`src/rtl/lcd_controller_if.sv`:
```
// Host-side write port of the HD44780 write engine: queued {rs,byte} pushes plus status flags.
// The CPU side is the master; the engine is the slave.
interface lcd_controller_if;
  logic       wr_en;
  logic       wr_rs;
  logic [7:0] wr_data;
  logic       full;
  logic       overflow;
  logic       busy;
  logic       init_done;

  modport master (output wr_en, wr_rs, wr_data, input full, overflow, busy, init_done);
  modport slave  (input wr_en, wr_rs, wr_data, output full, overflow, busy, init_done);
endinterface

```
`src/rtl/lcd_controller.sv`:
```
// Queued HD44780 write engine: FIFO'd {rs,byte} writes, EN setup/pulse/hold timing, exec waits, power-on init.
// Latency: push -> pop next cycle -> SETUP the cycle after; pushes while full are dropped and flagged sticky.
module lcd_fifo #(
  parameter int W  = 9,
  parameter int AW = 2
) (
  input  logic         clk,
  input  logic         reset,
  input  logic         in_vld,
  input  logic [W-1:0] in_dat,
  input  logic         out_rdy,
  output logic [W-1:0] out_dat,
  output logic         full,
  output logic         empty
);
  localparam int DEPTH = 1 << AW;

  logic [W-1:0]  mem [DEPTH];
  logic [AW-1:0] wr_ptr;
  logic [AW-1:0] rd_ptr;
  logic [AW:0]   count;
  logic [AW:0]   count_nxt;
  logic          push;
  logic          pop;

  assign push    = in_vld && !full;
  assign pop     = out_rdy && !empty;
  assign empty   = (count == '0);
  assign out_dat = mem[rd_ptr];

  always_comb begin
    count_nxt = count;
    if (push && !pop)
      count_nxt = count + (AW+1)'(1);
    else if (pop && !push)
      count_nxt = count - (AW+1)'(1);
  end

  // full is registered from the next occupancy so it is valid at the start of each cycle
  always_ff @(posedge clk) begin
    if (reset) begin
      wr_ptr <= '0;
      rd_ptr <= '0;
      count  <= '0;
      full   <= 1'b0;
    end else begin
      if (push) wr_ptr <= wr_ptr + AW'(1);
      if (pop)  rd_ptr <= rd_ptr + AW'(1);
      count <= count_nxt;
      full  <= (count_nxt == (AW+1)'(DEPTH));
    end
  end

  always_ff @(posedge clk) begin
    if (push) mem[wr_ptr] <= in_dat;
  end
endmodule

module lcd_controller #(
  parameter int FIFO_AW        = 2,
  parameter int SETUP_CYCLES   = 3,
  parameter int PULSE_CYCLES   = 25,
  parameter int HOLD_CYCLES    = 3,
  parameter int EXEC_CYCLES    = 2500,
  parameter int CLEAR_CYCLES   = 100000,
  parameter int POWERUP_CYCLES = 2500000,
  parameter int INIT_ENABLE    = 1
) (
  input  logic              clk,
  input  logic              reset,
  lcd_controller_if.slave   host,
  output logic [7:0]        lcd_data,
  output logic              lcd_rs,
  output logic              lcd_rw,
  output logic              lcd_en
);
  localparam bit INIT_ON = (INIT_ENABLE != 0);
  localparam int M0   = (SETUP_CYCLES > PULSE_CYCLES) ? SETUP_CYCLES : PULSE_CYCLES;
  localparam int M1   = (M0 > HOLD_CYCLES) ? M0 : HOLD_CYCLES;
  localparam int M2   = (M1 > EXEC_CYCLES) ? M1 : EXEC_CYCLES;
  localparam int M3   = (M2 > CLEAR_CYCLES) ? M2 : CLEAR_CYCLES;
  localparam int MAXC = (M3 > POWERUP_CYCLES) ? M3 : POWERUP_CYCLES;
  localparam int CW   = $clog2(MAXC + 1);

  typedef enum logic [2:0] {
    ST_POWERUP, ST_IDLE, ST_SETUP, ST_PULSE, ST_HOLD, ST_EXEC
  } state_t;

  state_t        state;
  logic [CW-1:0] cnt;
  logic [1:0]    init_idx;
  logic          init_done;
  logic          overflow;
  logic          fifo_pop;
  logic          fifo_full;
  logic          fifo_empty;
  logic [8:0]    fifo_dat;
  logic          is_clear;

  function automatic logic [7:0] init_byte(input logic [1:0] idx);
    case (idx)
      2'd0:    init_byte = 8'h38;
      2'd1:    init_byte = 8'h0C;
      2'd2:    init_byte = 8'h06;
      default: init_byte = 8'h01;
    endcase
  endfunction

  lcd_fifo #(.W(9), .AW(FIFO_AW)) u_fifo (
    .clk     (clk),
    .reset   (reset),
    .in_vld  (host.wr_en),
    .in_dat  ({host.wr_rs, host.wr_data}),
    .out_rdy (fifo_pop),
    .out_dat (fifo_dat),
    .full    (fifo_full),
    .empty   (fifo_empty)
  );

  assign fifo_pop       = (state == ST_IDLE) && init_done && !fifo_empty;
  assign is_clear       = !lcd_rs && (lcd_data inside {[8'h01:8'h03]});
  assign host.full      = fifo_full;
  assign host.overflow  = overflow;
  assign host.init_done = init_done;
  assign host.busy      = (state != ST_IDLE) || !fifo_empty;
  assign lcd_rw         = 1'b0;

  // Timed states load cnt with N-1 on entry and leave when it reaches zero
  always_ff @(posedge clk) begin
    if (reset) begin
      state     <= INIT_ON ? ST_POWERUP : ST_IDLE;
      cnt       <= CW'(POWERUP_CYCLES - 1);
      init_idx  <= 2'd0;
      init_done <= !INIT_ON;
      overflow  <= 1'b0;
      lcd_en    <= 1'b0;
      lcd_rs    <= 1'b0;
      lcd_data  <= 8'h00;
    end else begin
      if (host.wr_en && fifo_full)
        overflow <= 1'b1;
      case (state)
        ST_POWERUP: begin
          if (cnt == '0) begin
            state    <= ST_SETUP;
            cnt      <= CW'(SETUP_CYCLES - 1);
            init_idx <= 2'd0;
            lcd_rs   <= 1'b0;
            lcd_data <= init_byte(2'd0);
          end else begin
            cnt <= cnt - CW'(1);
          end
        end
        ST_IDLE: begin
          if (fifo_pop) begin
            state    <= ST_SETUP;
            cnt      <= CW'(SETUP_CYCLES - 1);
            lcd_rs   <= fifo_dat[8];
            lcd_data <= fifo_dat[7:0];
          end
        end
        ST_SETUP: begin
          if (cnt == '0) begin
            state  <= ST_PULSE;
            cnt    <= CW'(PULSE_CYCLES - 1);
            lcd_en <= 1'b1;
          end else begin
            cnt <= cnt - CW'(1);
          end
        end
        ST_PULSE: begin
          if (cnt == '0) begin
            state  <= ST_HOLD;
            cnt    <= CW'(HOLD_CYCLES - 1);
            lcd_en <= 1'b0;
          end else begin
            cnt <= cnt - CW'(1);
          end
        end
        ST_HOLD: begin
          if (cnt == '0) begin
            state <= ST_EXEC;
            cnt   <= is_clear ? CW'(CLEAR_CYCLES - 1) : CW'(EXEC_CYCLES - 1);
          end else begin
            cnt <= cnt - CW'(1);
          end
        end
        ST_EXEC: begin
          if (cnt != '0) begin
            cnt <= cnt - CW'(1);
          end else if (!init_done && init_idx != 2'd3) begin
            state    <= ST_SETUP;
            cnt      <= CW'(SETUP_CYCLES - 1);
            init_idx <= init_idx + 2'd1;
            lcd_rs   <= 1'b0;
            lcd_data <= init_byte(init_idx + 2'd1);
          end else begin
            state     <= ST_IDLE;
            init_done <= 1'b1;
          end
        end
        default: state <= ST_IDLE;
      endcase
    end
  end
endmodule
```
`src/flat_wrapper.sv`:
```
// flat-port wrapper written by rule: the top's interface ports become plain ports
module lcd_controller_flat 
#(
  parameter int FIFO_AW        = 2,
  parameter int SETUP_CYCLES   = 3,
  parameter int PULSE_CYCLES   = 25,
  parameter int HOLD_CYCLES    = 3,
  parameter int EXEC_CYCLES    = 2500,
  parameter int CLEAR_CYCLES   = 100000,
  parameter int POWERUP_CYCLES = 2500000,
  parameter int INIT_ENABLE    = 1
)
  (clk, reset, lcd_data, lcd_rs, lcd_rw, lcd_en, host_wr_en, host_wr_rs, host_wr_data, host_full, host_overflow, host_busy, host_init_done);
  lcd_controller_if host_i ();
  input  logic clk;
  input  logic reset;
  output logic [7:0] lcd_data;
  output logic lcd_rs;
  output logic lcd_rw;
  output logic lcd_en;
  input wire logic [$bits(host_i.wr_en)-1:0] host_wr_en;
  input wire logic [$bits(host_i.wr_rs)-1:0] host_wr_rs;
  input wire logic [$bits(host_i.wr_data)-1:0] host_wr_data;
  output wire logic [$bits(host_i.full)-1:0] host_full;
  output wire logic [$bits(host_i.overflow)-1:0] host_overflow;
  output wire logic [$bits(host_i.busy)-1:0] host_busy;
  output wire logic [$bits(host_i.init_done)-1:0] host_init_done;
  assign host_i.wr_en = host_wr_en;
  assign host_i.wr_rs = host_wr_rs;
  assign host_i.wr_data = host_wr_data;
  assign host_full = host_i.full;
  assign host_overflow = host_i.overflow;
  assign host_busy = host_i.busy;
  assign host_init_done = host_i.init_done;
  lcd_controller #(.FIFO_AW(FIFO_AW), .SETUP_CYCLES(SETUP_CYCLES), .PULSE_CYCLES(PULSE_CYCLES), .HOLD_CYCLES(HOLD_CYCLES), .EXEC_CYCLES(EXEC_CYCLES), .CLEAR_CYCLES(CLEAR_CYCLES), .POWERUP_CYCLES(POWERUP_CYCLES), .INIT_ENABLE(INIT_ENABLE)) u_core (.clk(clk), .reset(reset), .host(host_i), .lcd_data(lcd_data), .lcd_rs(lcd_rs), .lcd_rw(lcd_rw), .lcd_en(lcd_en));
endmodule
```
`config.mk`:
```
export PLATFORM = ihp-sg13g2
export DESIGN_NAME = lcd_controller_flat
export DESIGN_NICKNAME = d
export VERILOG_FILES = /design/src/rtl/lcd_controller_if.sv /design/src/rtl/lcd_controller.sv /design/src/flat_wrapper.sv
export SDC_FILE = /design/constraint.sdc
export NUM_CORES = 1
export LEC_CHECK = 0
export ABC_AREA = 1
export BUFFER_PORTS_ARGS = -buffer_cell sg13g2_buf_2
export CAP_MARGIN = 10
export CORE_MARGIN = 22
export CORE_UTILIZATION = 29
export CTS_CLUSTER_DIAMETER = 100
export DETAILED_ROUTE_END_ITERATION = 10
export SETUP_SLACK_MARGIN = 0.02
export SLEW_MARGIN = 0
export SYNTH_ARGS = -nofsm -noshare
export SYNTH_HDL_FRONTEND = slang
export SYNTH_SLANG_ARGS = --single-unit
export TNS_END_PERCENT = 5
```
`constraint.sdc`:
```
create_clock -name clk -period 3.6 [get_ports clk]
set_input_delay 0.72 -clock clk [delete_from_list [all_inputs] [get_ports clk]]
set_output_delay 0.72 -clock clk [all_outputs]
set_load 0.005 [all_outputs]
```
**Word-level counts from Yosys, hierarchy flattened**

Memories as Yosys holds them, arrays and structs flattened. A register that Yosys moved wholly into a read port is not among the register bits.
Index checks and enable logic that the tools add are counted.

- Bits of input ports: 12
- Memories: 1
- Memory bits (writable): 36
- Bits in registers: 47
- Output and inout bits: 15

Memory list:

| memory | depth | bits a word | rd ports | clocked after memory_dff | write ports | line | RTL |
|---|---|---|---|---|---|---|---|
| u_core.u_fifo.mem | 4 | 9 | 1 | 1 | 1 | lcd_controller.sv:18 | `logic [W-1:0] mem [DEPTH];` |

- $add $sub $neg: 6
- Multiplexer cells: 39
- Reductions and logical operators: 33
- Magnitude comparators: 2
- Equality and inequality tests: 18
- Bitwise logic cells: 2

Operator list:

| operator | count |
|---|---|
| $mux W22 | 6 |
| $pmux W22 S5 | 1 |
| $mux W8 | 4 |
| $mux W3 | 8 |
| $pmux W8 S3 | 1 |
| $logic_not A22 Y1 | 1 |
| $reduce_bool A22 Y1 | 1 |
| $sub A22 B1 Y22 const B | 1 |
| $pmux W3 S6 | 1 |
| $pmux W6 S3 | 1 |
| $mux W17 | 1 |
| $mux W2 | 6 |
| $logic_and A1 B1 Y1 | 10 |
| $ne A2 B1 Y1 const B | 5 |
| $eq A3 B3 Y1 const B | 3 |
| $reduce_and A3 Y1 | 3 |
| $ge A8 B1 Y1 const B | 1 |
| $le A8 B2 Y1 const B | 1 |
| $mux W1 | 7 |
| $add A2 B1 Y2 const B | 3 |
| $eq A3 B2 Y1 const B | 2 |
| $logic_not A1 Y1 | 6 |
| $logic_not A3 Y1 | 2 |
| $ne A2 B2 Y1 const B | 3 |
| 19 further kinds | 22 |

**Logic depth before layout (Yosys ltp)**

Gate-level depths: netlist of run 1.

- Depth in word-level cells: 8
- Gate-level depth with buffers: 16
- Depth with buffers taken out: 12

**By module**

From an unflattened synthesis of run 1, not the netlist that was laid out.

- Cells, all modules: 544
- Area, all modules: 8,075.4 µm²

Modules (own cells, without submodules):

| module | sequential area each (µm²) | times used | cells an instance | area an instance (µm²) |
|---|---|---|---|---|
| lcd_controller | 1,910.6 | 1 | 305 | 4,183.9 |
| lcd_fifo | 2,253.5 | 1 | 239 | 3,891.5 |

**Least setup slack after synthesis of run 1**

OpenSTA, ideal clock, no wires.

- Path type: input to register
- Start: in host_wr_en
- End: mem u_core.u_fifo.mem[1][0]
- Required time: 3.470 ns
- Path buffers: 2
- Arrival time: 1.476 ns
- Setup slack: 1.994 ns
- Cell stages on the path: 7
- Cells stage by stage: nor2b_1 -> inv_1 -> nor2_1 -> nand2_1 -> buf_1 -> buf_1 -> o21ai_1

- Cells in the longest elaborated chain, start to end: 3

Ends and longest elaborated chain:

| item | line | RTL |
|---|---|---|
| start: declaration | flat_wrapper.sv:21 | `input wire logic [$bits(host_i.wr_en)-1:0] host_wr_en;` |
| $logic_and A1 B1 Y1 | lcd_controller.sv:26 | `assign push = in_vld && !full;` |
| $mux W1 | lcd_controller.sv:55 | `if (push) mem[wr_ptr] <= in_dat;` |
| $mux W1 (not written as such) | lcd_controller.sv:55 |  |
| end: declaration | lcd_controller.sv:18 |  |

Every way passes these cells.

**Worst setup path after layout of run 1**

- Start: reg u_core.cnt[0]
- End: reg u_core.cnt[11]

- Cells in the longest elaborated chain, start to end: 3

Ends and longest elaborated chain:

| item | line | RTL |
|---|---|---|
| start: declaration | lcd_controller.sv:90 | `logic [CW-1:0] cnt;` |
| start signal: assignment | lcd_controller.sv:132 | `cnt <= CW'(POWERUP_CYCLES - 1);` |
| start signal: assignment | lcd_controller.sv:146 | `cnt <= CW'(SETUP_CYCLES - 1);` |
| start signal: assignment | lcd_controller.sv:151 | `cnt <= cnt - CW'(1);` |
| $sub A22 B1 Y22 (tied with other cells) | n/a |  |
| $mux W22 (tied with other cells) | lcd_controller.sv:163 | `if (cnt == '0) begin` |
| $pmux W22 S5 / $reduce_and A3 Y1 (equally long branches) | n/a |  |

Several ways; a longest one is shown, not always the timed one.
A chain may end at the register's enable or synchronous reset.

==> results of run 1 <==
[cell families (layout without fill, tap and decap cells)]
logic type	after synthesis	after routing	share of synthesized area, %
and+or+nand+nor	277	277	26.8
AOI/OAI and AO/OA	117	117	13.2
DFF	85	85	49.8
buffers and inverters	79	128	7.34
xor gates and xnor gates	14	14	2.43
other	2	86	0.174
muxes	1	1	0.217
[area by class of cell]
| class | instances | area [um^2] |
|---|---|---|
| Tie cell | 86 | 624 |
| Fill cell | 1874 | 18300 |
| Multi-Input combinational cell | 409 | 3560 |
| Timing Repair Buffer | 54 | 437 |
| Inverter | 46 | 256 |
| Clock buffer | 17 | 749 |
| Clock inverter | 11 | 59.9 |
| Sequential cell | 85 | 4160 |
[flip-flops by register name, summed over array words and instances, names as in the netlist, named ones only]
signal / cells
u_core.u_fifo.mem: 36
u_core.cnt: 22
u_core.lcd_data: 8
u_core.state: 3
u_core.u_fifo.count: 3
u_core.init_idx: 2
u_core.u_fifo.rd_ptr: 2
u_core.u_fifo.wr_ptr: 2
u_core.host.init_done: 1
u_core.host.overflow: 1
u_core.lcd_en: 1
u_core.lcd_rs: 1
u_core.u_fifo.full: 1
[power groups by stage]
stage | clock network, mW | registers (mW) | logic [mW]
floorplan | 0 | 1.43 | 0.100
global placement | 0 | 1.44 | 0.121
global route | 1.05 | 1.44 | 0.147
finish | 0.981 | 1.43 | 0.125
detailed placement | 0 | 1.45 | 0.124
CTS | 1.00 | 1.43 | 0.125
[routing by layer]
layer	wire, um	global-route usage (%)	share of wire, %
Metal2	6930	10.1	51
Metal5	0	0	0
Metal3	6470	7.23	48
Metal4	219	0	1.6
[synth_stat cells (all sizes together)]
cell type,number,share of area [%]
nand2,115,10
dfrbpq,85,50
nor2,80,7.1
o21ai,67,7.3
inv,46,3.1
a21oi,41,4.5
buf,33,4.3
nand3,26,2.8
nand2b,21,2.3
nor3,14,1.9
nor2b,13,1.6
xnor2,7,1.2
xor2,7,1.2
a221oi,5,0.87
a21o,4,0.61
and2,2,0.22
and3,2,0.30
nor4,2,0.26
mux2,1,0.22
nand3b,1,0.15
or2,1,0.11
tiehi,1,0.087
tielo,1,0.087
[final timing paths]
check / from / end / slack [ns] / cells past startpoint
worst max-delay path: u_core.cnt[0] / u_core.cnt[11] / 1.42 / 13
worst min-delay path: u_core.host.overflow / u_core.host.overflow / 0.28 / 2
worst max register to register: u_core.cnt[0] / u_core.cnt[11] / 1.42 / 13
worst min register to register: u_core.host.overflow / u_core.host.overflow / 0.28 / 2
[worst min-delay path, stage by stage (launching register included)]
cell and delay (ns):
dfrbpq_1 0.18, a21oi_1 0.04, nor2_1 0.03
[through the flow]
step                setup slack, ns  utilization (%)  instances  hold WS (ns)  total power, mW
floorplan                      1.99                -        659         0.266             1.53
global placement               1.52             32.1        680         0.272             1.57
global route                   1.15             35.0        708         0.300             2.64
finish                         1.42             35.0        708         0.282             2.54
detailed placement             1.43             32.1        680         0.278             1.57
CTS                            1.43             35.0        708         0.286             2.56
==> results.md, run 1 <==
Global routing:
- The largest net degree at the start of global routing is 17.
- The all-layer global routing usage is 4.25%.
- The global-route wire length before repair is 22100 um.
- Global routing finished with a remaining overflow of 0.
- The number of global-route vias before repair is 3833.
- The number of antenna violations at the first check in global routing came to 0.

Finish:
- The library cell used most frequently in the layout, excluding fill and tap cells, is nand2_1.
- Summing all non-filler instances in the final layout gives an area of 9850 um^2.
- The post-route netlist has 8.05% of its cells at a drive strength greater than 1.
- The number of inserted diodes is 0.
- The count of nets after finishing is 711.
- In the layout the commonest cells are nand2_1 (112), dfrbpq_1 (85), tiehi (85).
- From synthesis to final layout, the design area changed by 17.9%.

Clocking:
- Buffers inserted during clock tree synthesis total 17.
- The number of gates resized after cts is 0.
- TritonCTS built the clock tree.
- After clock tree synthesis, the flow added hold-fix buffers numbering 0.
- The maximum count of clock buffers along a single path is 2.
- The post-CTS setup repair buffer count is 0.
- CTS built an H-tree with a depth of 4.
- The clock network latency to the later pin of the worst-skew pair is 0.30 ns.
- The CTS sink count is 85.
- The clock-pin slew on the worst setup and hold paths is 0.03 ns.
- The root buffer cell chosen for the clock tree is buf_8.

STA:
- The transition at the pin with the smallest max-transition slack is 0.240 ns.
- The worst-case headroom to the max-slew limit is 90.4%.
- The number of max-fanout violations in the final report is 1.
- Setup violations remaining at the end of the flow were counted as 0.
- Setup repair after global routing left no endpoint under its margin.
- Across the routed clock network, the largest skew measured is 0.00916 ns.
- The final number of max-transition violations was 0.
- The total count of hold-check failures in the final report came to 0.
- After layout, the worst path uses 60.7% of the clock period.
- Timing would allow up to 458 MHz.
- The total negative slack for setup checks is 0 ns.
- The worst path in the final design needs a cycle of 2.18 ns, including I/O delays and setup.

Yosys:
- The synthesized area divided by synthesized cell count is 14.5 um^2.
- For this run, the register share of the synthesized area comes to 49.8%.
- The number of different library cells used by synthesis comes to 31.
- For this run, the number of Yosys warnings is 1.
- The number of flip-flops and latches in the synthesized netlist is 85.
- The gate count after technology mapping is 575.
- The synthesized cell area is 8360 um^2.

Route:
- The antenna violation net count after detailed routing is 0.
- The per-cell via count in the routed design is 5.23.
- The via count of the routed design is 3703.
- The detailed router finished its first iteration with 136 violations.
- Dividing the detail-routed wire length by the instance count gives 19.2 um.
- The final routed DRC violation total is 0.
- The number of iterations in the first detailed-routing pass is 4.
- The detailed-route wire length is 13600 um.

Placed design:
- The HPWL reported at the end of detailed placement is 10500 um.
- Routability-driven placement finished with a final weighted congestion of 0.478.
- The port buffer count is 25.
- The placed standard-cell area is 9040 um^2.

Critical path:
- The signal on the critical path passes through nor2_2 -> nand3_1 -> nor3_2 -> nand3_1 -> nor3_2 -> nand3_1 -> nor2b_2 -> nor2b_2 -> buf_1 -> buf_1 -> buf_1 -> o21ai_1 -> nor2_1.
- The largest fanout of any net on the critical path is 8.
- The worst endpoint required time is 3.78 ns.
- The kind of start point of the critical path is a flop.
- The top cell family by delay on the critical path is simple AND/OR/NAND/NOR gates.
- The highest cell delay on the worst timing path is 0.26 ns.
- The endpoint arrival time on the critical path is 2.37 ns.
- The class of the most critical setup path is flop to flop.
- For this design, the slowest cell found on the critical path is nand3_1.
- The worst setup path is captured at a flop.
- The critical path contains buffers and inverters numbering 3 combined.

Pwr:
- Summed over all nets, the switching power comes to 0.414 mW.
- Internal power comes to 2.13 mW.
- In this run, the combinational gates consume 4.9% of the power.
- In this run, flip-flops and latches consume 56.4% of the power.
- The largest voltage drop on the vdd net is 0.00977 V.
- In this run the power density over the cells is 258 nW/um^2.
- In this run, the clock network consumes 38.6% of the power.
- Net switching is 16.3% of the power.
- The reported leakage power is 1180 nW.

Die:
- In this run the horizontal extent of the chip is 214 um.
- The core region is 28200 um^2.
- During I/O placement, the number of pins put on the boundary was 27.
- For this configuration, the core starts out at a cell density of 29.6%.
- The die area is 45700 um^2.
- The vertical die dimension is 214 um.
- The floorplan row count is 44.
- The well tap count is 0.

Status:
- The run finished, with violations left.
- The checks that failed: max-fanout violations.

Worst hold path:
- The worst hold path belongs to the class flop to flop.

Flow run:
- Max-cap violations in this run came to 0.
No activity file was read; power rests on OpenSTA's default activity.
==> run 2, diff against run 1 <==
==> constraint.sdc (replaced) <==
create_clock -name clk -period 2.15 [get_ports clk]
set_input_delay 0.43 -clock clk [delete_from_list [all_inputs] [get_ports clk]]
set_output_delay 0.43 -clock clk [all_outputs]
set_load 0.005 [all_outputs]
==> run 2 against run 1 <==
Against the previous run: the run still ends with max-fanout violations unresolved; final cell count rose by 1.3%; sequential power rose by 68%; clock-buffer cell count did not move; flip-flop and latch count did not move; non-clock buffer count rose by 9; die area did not move; design area rose by 0.66%; global-route usage rose by 0.090 points; first-iteration DRC count rose by 14%.
==> results.md, run 2 (synthesis gave the netlist of run 1 again) <==
Finish:
- The number of flip-flops in the largest register is 36 (unchanged).
- The share of layout cells above drive strength 1 is 7.95% (-0.10 points).
- The layout overhead on the synthesized area is 18.7%.
- The leading cell type in the layout, fill and taps excluded is nand2_1.
- The number of inserted diodes is 0 (unchanged).
- The filler cell count is 1884 (+0.53%).
- The largest registers in the layout are u_core.u_fifo.mem: 36 flops, u_core.cnt: 22 flops, u_core.lcd_data: 8 flops.
- The count of nets after finishing is 720 (+1.3%).
- Leaving out fill and tap cells, the most frequent cells in the layout are nand2_1 (112), dfrbpq_1 (85), tiehi (85).
- The register ranked first by flip-flop count is u_core.u_fifo.mem.

Clocking:
- The number of H-tree levels is 4 (unchanged).
- The clock network latency to the later pin of the worst-skew pair is 0.31 ns (about the same).
- The CTS sink count is 85 (unchanged).
- The maximum count of clock buffers along a single path is 2 (unchanged).
- The post-CTS setup repair buffer count is 0 (unchanged).
- The library cell used as clock root buffer is buf_8.
- The number of buffers inserted by hold repair at cts was 0 (unchanged).
- TritonCTS built the clock tree.
- The clock-pin slew on the worst setup and hold paths is 0.03 ns (about the same).
- The number of gates resized after cts came to 0 (unchanged).
- The clock buffer count from CTS is 17 (unchanged).

Critical path:
- The highest-delay cell along the critical path is dfrbpq_1.
- The class of the most critical setup path is flop to flop.
- Among cell families on the critical path, the largest total delay comes from simple AND/OR/NAND/NOR gates.
- The endpoint arrival time on the critical path is 2.07 ns (-0.30 ns).
- Traced cell by cell, the critical path runs through nor2_2 -> nand3_1 -> nor3_2 -> nand3_1 -> nor3_2 -> nand3_1 -> buf_1 -> buf_1 -> a21oi_1 -> buf_1 -> nand3_1 -> nand2_1 -> nor2_1.
- The worst endpoint required time was 2.34 ns (-1.44 ns).
- The highest cell delay on the worst timing path was 0.21 ns (-0.05 ns).
- The number of buffer and inverter instances along the worst setup path is 3 (unchanged).
- The kind of start point of the critical path is a flop.
- The largest fanout of any net on the critical path was 8 (unchanged).
- The worst setup path is captured at a flop.
- The cell that appears most often on the critical path is nand3_1.

STA:
- The number of setup violations in the final report is 0 (unchanged).
- The transition at the pin with the smallest max-transition slack was 0.344 ns (+0.104 ns).
- The total count of hold-check failures in the final report is 0 (unchanged).
- Setup repair after global routing left no endpoint under its margin.
- The worst-case headroom to the max-slew limit was 86.3% (-4.1 points).
- The achievable frequency was 530 MHz (+16%).
- The final number of max-transition violations came to 0 (unchanged).
- The worst setup skew after layout is 0.0182 ns (+0.00905 ns).
- The total negative slack for setup checks is 0 ns (unchanged).
- The post-route minimum period came to 1.89 ns (-0.297 ns).
- The number of max-fanout violations in the final report was 1 (unchanged).
- The final worst hold slack came to 0.284 ns (+0.00149 ns).
- The post-route clock period utilization was 87.8% (+27 points).

Die:
- The core footprint came to 28200 um^2 (unchanged).
- The vertical die dimension came to 214 um (unchanged).
- The die area is 45700 um^2 (unchanged).
- The floorplan row count was 44 (unchanged).
- The count of boundary I/O pins is 27 (unchanged).
- The effective utilization at floorplan was 29.6% (unchanged).
- The chip width is 214 um (unchanged).
- The well tap count is 0 (unchanged).

Worst hold path:
- The class of the tightest hold or removal check is flop to flop.

Status:
- The run finished, with violations left.
- The checks that failed: max-fanout violations.

Route:
- The detailed-route wire length is 14100 um (+3.7%).
- The via count of the routed design was 3787 (+2.3%).
- The number of violations reported at the end of detailed-routing iteration 0 is 155 (+14%).
- The per-cell via count in the routed design came to 5.28 (+0.98%).
- The average detailed-routed wire length per instance was 19.7 um (+2.4%).
- The antenna violation net count after detailed routing came to 0 (unchanged).
- The final routed DRC violation total is 0 (unchanged).
- The number of iterations in the first detailed-routing pass is 4 (unchanged).

Global routing:
- The number of antenna violations at the first check in global routing is 0 (unchanged).
- The number of global-route vias before repair was 3906 (+1.9%).
- The all-layer global routing usage is 4.34% (+0.090 points).
- The largest net degree at the start of global routing is 17 (unchanged).
- The global-route wire length before repair came to 22800 um (+3.2%).
- The total global routing overflow is 0 (unchanged).

Flow run:
- The number of max-cap violations is 0 (unchanged).

Placed design:
- The HPWL reported at the end of detailed placement came to 10600 um (+1.1%).
- The final estimated routing congestion in global placement is 0.481 (+0.52%).
- The port buffer count is 25 (unchanged).

Pwr:
- The fraction of power spent switching nets is 16.4% (+0.097 points).
- The switching power of the nets is 0.698 mW (+69%).
- The largest voltage drop on the vdd net is 0.00621 V (-36%).
- The power per cell area is 429 nW/um^2 (+67%).
- The sequential fraction of design power was 56.4% (about the same).
- The reported leakage power is 1180 nW (-0.52%).
- The clock share of power is 38.7% (about the same).
- The share of total power in combinational logic came to 5.0% (about the same).
- The cell-internal power is 3.56 mW (+67%).
-- run 2: changes by cell type in the layout (fill, tap and decap cells not counted), sizes merged --
| cell | before | now |
|---|---|---|
| buf | 71 | 80 |
-- run 2: power groups by stage --
stage          clock network, mW  registers (mW)  logic [mW]
5_1_grt                     1.76            2.41       0.246
6_report                    1.65            2.40       0.212
4_1_cts                     1.68            2.40       0.212
3_3_place_gp                   0            2.42       0.203
3_5_place_dp                   0            2.42       0.211
2_1_floorplan                  0            2.40       0.168
-- run 2: path summary, 6_finish.rpt --
| path | startpoint | end | slack, ns | cells after the start |
|---|---|---|---|---|
| max | u_core.cnt[0] | u_core.lcd_data[5] | 0.26 | 13 |
| min | u_core.u_fifo.mem[1][8] | u_core.u_fifo.mem[1][8] | 0.28 | 2 |
| max reg2reg | u_core.cnt[0] | u_core.lcd_data[5] | 0.26 | 13 |
| min reg2reg | u_core.u_fifo.mem[1][8] | u_core.u_fifo.mem[1][8] | 0.28 | 2 |
-- run 2: worst register-to-register path, stage by stage, from the launching register on --
cell and delay [ns]:
dfrbpq_1 0.21, nor2_2 0.10, nand3_1 0.12, nor3_2 0.16, nand3_1 0.14, nor3_2 0.12
nand3_1 0.09, buf_1 0.16, buf_1 0.13, a21oi_1 0.16, buf_1 0.20, nand3_1 0.10
nand2_1 0.05, nor2_1 0.03
-- run 2: routing by layer --
metal,global-route usage (%),wire length (um),up-vias
Metal1,-,-,2111
Metal2,10.2,7170,1640
Metal3,7.45,6740,36
Metal4,0,206,0
Metal5,0,0,-
-- run 2: area by class of cell --
type,count,area [um^2],share of cell area (%)
clock buffer,17,749,7.55
inverter,46,256,2.58
clock inverter,11,59.9,0.604
sequential,85,4160,42.0
multi-input combinational,409,3560,35.9
tie,86,624,6.29
timing repair buffer,63,503,5.07
-- run 2: per-stage QoR --
| stage | utilization [%] | power, mW | cell area (um^2) | setup WS, ns | cells |
|---|---|---|---|---|---|
| 2_1_floorplan | - | 2.57 | 8960 | 0.647 | 659 |
| 3_3_place_gp | 32.3 | 2.62 | 9110 | 0.370 | 689 |
| 3_5_place_dp | 32.3 | 2.63 | 9110 | 0.290 | 689 |
| 4_1_cts | 35.2 | 4.30 | 9920 | 0.284 | 717 |
| 5_1_grt | 35.2 | 4.41 | 9920 | 0.0603 | 717 |
| 6_report | 35.2 | 4.26 | 9920 | 0.263 | 717 |
==> run 3, diff against run 2 <==
--- a/config.mk
+++ b/config.mk
@@ -8,7 +8,7 @@
 export ABC_AREA = 1
 export BUFFER_PORTS_ARGS = -buffer_cell sg13g2_buf_2
 export CAP_MARGIN = 10
-export CORE_MARGIN = 22
+export CORE_MARGIN = 20
 export CORE_UTILIZATION = 29
 export CTS_CLUSTER_DIAMETER = 100
 export DETAILED_ROUTE_END_ITERATION = 10
==> run 3 against run 2 <==
Against the previous run: the flow still finishes with violations (max-fanout violations); routed wire length is 1.4% lower; clock-buffer cell count stayed put; sequential power hardly changed; global-route usage hardly changed; first-iteration DRC count is 28% lower; critical endpoint is now u_core.cnt[6].
==> results.md, run 3 (synthesis gave the netlist of run 1 again) <==
Die:
- The well tap count is 0 (unchanged).
- The die area is 44000 um^2 (-3.7%).
- The vertical die dimension was 210 um (-1.9%).
- The floorplan row count is 44 (unchanged).
- The chip width is 210 um (-1.9%).
- The effective utilization at floorplan is 29.6% (unchanged).
- The count of boundary I/O pins came to 27 (unchanged).
- The core footprint is 28200 um^2 (unchanged).

Route:
- The number of violations reported at the end of detailed-routing iteration 0 came to 111 (-28%).
- The antenna violation net count after detailed routing was 0 (unchanged).
- The detailed-route wire length is 13900 um (-1.4%).
- The via count of the routed design is 3742 (-1.2%).
- The number of iterations in the first detailed-routing pass is 4 (unchanged).
- The final routed DRC violation total came to 0 (unchanged).
- The average detailed-routed wire length per instance came to 19.5 um (-1.1%).
- The per-cell via count in the routed design is 5.23 (-0.91%).

Status:
- The flow ran to the end, but the final reports show violations.
- The checks that failed: max-fanout violations.

Finish:
- The filler cell count is 1861 (-1.2%).
- The share of layout cells above drive strength 1 is 8.25% (+0.30 points).
- The layout overhead on the synthesized area was 18.8% (about the same).
- The filler-free cell count of the finished design was 715 (-0.28%).
- In the layout the commonest cells are nand2_1 (112), dfrbpq_1 (85), tiehi (85).
- The library cell used most frequently in the layout, excluding fill and tap cells, is nand2_1.
- The number of flip-flops in the largest register is 36 (unchanged).
- The number of inserted diodes is 0 (unchanged).
- The count of nets after finishing was 718 (-0.28%).
- Ranked by flip-flop count, first place goes to u_core.u_fifo.mem.
- The final core utilization is 35.2% (about the same).
- The largest registers in the layout are u_core.u_fifo.mem: 36 flops, u_core.cnt: 22 flops, u_core.lcd_data: 8 flops.

Critical path:
- Traced cell by cell, the critical path runs through nor2_2 -> nand3_1 -> nor3_2 -> nand3_1 -> nor3_2 -> nand3_1 -> buf_1 -> nor2b_2 -> nor2b_2 -> inv_4 -> buf_1 -> nor2_1 -> nor2_1.
- The number of buffer and inverter instances along the worst setup path is 3 (unchanged).
- By instance count, the cell type seen most on the critical path is nand3_1.
- The largest fanout of any net on the critical path came to 8 (unchanged).
- On the critical path, the stage with the largest delay is an instance of dfrbpq_1.
- The highest cell delay on the worst timing path came to 0.20 ns (about the same).
- The kind of end point of the critical path is a flop.
- The worst setup path is launched from a flop.
- The class of the most critical setup path is flop to flop.
- The cell family contributing the most delay on the critical path is simple AND/OR/NAND/NOR gates.
- The endpoint arrival time on the critical path was 2.03 ns (-0.04 ns).
- The worst endpoint required time is 2.32 ns (-0.02 ns).

Clocking:
- The clock-pin slew on the worst setup and hold paths is 0.03 ns (about the same).
- The root buffer cell chosen for the clock tree is buf_8.
- The CTS sink count is 85 (unchanged).
- The maximum count of clock buffers along a single path was 2 (unchanged).
- The clock network latency to the later pin of the worst-skew pair came to 0.30 ns (about the same).
- The TritonCTS clock tree is built.
- The number of H-tree levels is 4 (unchanged).
- The number of buffers inserted by hold repair at cts was 0 (unchanged).
- The number of gates resized after cts came to 0 (unchanged).
- The clock buffer count from CTS was 17 (unchanged).

Pwr:
- The sequential fraction of design power is 56.5% (about the same).
- The largest voltage drop on the vdd net is 0.0103 V (+66%).
- The power per cell area was 429 nW/um^2 (-0.13%).
- The fraction of power spent switching nets is 16.3% (-0.061 points).
- The share of total power in combinational logic is 4.9% (about the same).
- The clock share of power was 38.6% (about the same).
- The reported leakage power is 1180 nW (+0.38%).
- The cell-internal power is 3.56 mW (about the same).
- The switching power of the nets is 0.695 mW (-0.47%).

Placed design:
- The HPWL reported at the end of detailed placement is 10600 um (-0.71%).
- The port buffer count is 25 (unchanged).
- The number of placed instances with taps included is 685 (-0.58%).
- The final estimated routing congestion in global placement was 0.495 (+3.0%).

STA:
- The worst-case headroom to the max-slew limit is 85.9% (-0.34 points).
- The number of max-fanout violations in the final report is 1 (unchanged).
- The transition at the pin with the smallest max-transition slack is 0.353 ns (+0.00842 ns).
- The total count of hold-check failures in the final report is 0 (unchanged).
- The post-route minimum period came to 1.86 ns (-0.0310 ns).
- The worst setup skew after layout is 0.00449 ns (-0.0137 ns).
- The post-route clock period utilization is 86.3% (-1.4 points).
- The final number of max-transition violations is 0 (unchanged).
- Setup repair after global routing left no endpoint under its margin.
- The achievable frequency is 539 MHz (+1.7%).
- The final worst hold slack is 0.282 ns (-0.00188 ns).
- The total negative slack for setup checks is 0 ns (unchanged).
- The number of setup violations in the final report is 0 (unchanged).

Global routing:
- The number of global-route vias before repair was 3786 (-3.1%).
- The largest net degree at the start of global routing is 17 (unchanged).
- The most congested layer reported by global routing is Metal2.
- The global-route wire length before repair came to 22400 um (-2.0%).
- The Metal3 track demand over resource came to 7.41% (-0.036 points).
- The all-layer global routing usage is 4.36% (+0.017 points).
- The Metal4 usage in global routing is 0.0402% (+0.040 points).
- The total global routing overflow is 0 (unchanged).
- The number of antenna violations at the first check in global routing is 0 (unchanged).
- The Metal2 usage in global routing is 10.3% (+0.070 points).

Flow run:
- The number of max-cap violations was 0 (unchanged).

Worst hold path:
- The class of the tightest hold or removal check is flop to flop.
run 3: cell type report:
class / instances / area [um^2] / share of cell area [%]
clock buffer: 17 / 749 / 7.55
clock inverter: 11 / 59.9 / 0.603
inverter: 46 / 256 / 2.58
multi-input combinational: 409 / 3560 / 35.9
sequential: 85 / 4160 / 42.0
tie: 86 / 624 / 6.29
timing repair buffer: 61 / 506 / 5.10
run 3: worst reg2reg max path: cells and delay by family, from the launching register on:
family	cells	stage delay (ns)
AND/OR/NAND/NOR	10	1.13
buffers and inverters	3	0.40
flip-flops	1	0.20
run 3: through the flow:
| step | cell area [um^2] | power (mW) | worst slack (ns) |
|---|---|---|---|
| finish | 9920 | 4.25 | 0.294 |
| global route | 9920 | 4.40 | 0.0365 |
| CTS | 9910 | 4.29 | 0.225 |
| detailed placement | 9100 | 2.63 | 0.238 |
| global placement | 9100 | 2.62 | 0.302 |
| floorplan | 8960 | 2.57 | 0.647 |
run 3: path summary, 6_finish.rpt:
kind / startpoint / endpoint / slack (ns) / cells past startpoint
max: u_core.cnt[0] / u_core.cnt[6] / 0.29 / 13
max reg2reg: u_core.cnt[0] / u_core.cnt[6] / 0.29 / 13
min: u_core.host.overflow / u_core.host.overflow / 0.28 / 2
min reg2reg: u_core.host.overflow / u_core.host.overflow / 0.28 / 2
run 3: repair_timing:
item	in CTS	in global routing
setup buffers	0	2
setup endpoints to repair	0	14
hold endpoints to repair	0	0
run 3: layer usage:
metal,share of wire (%),routed length [um]
Metal5,0,0
Metal4,2.6,361
Metal2,51,7130
Metal3,46,6430
run 3: power by group through the flow:
stage	sequential, mW	clock [mW]	combinational (mW)
floorplan	2.40	0	0.168
global placement	2.42	0	0.200
detailed placement	2.42	0	0.206
CTS	2.41	1.68	0.208
global route	2.42	1.74	0.244
finish	2.40	1.64	0.209
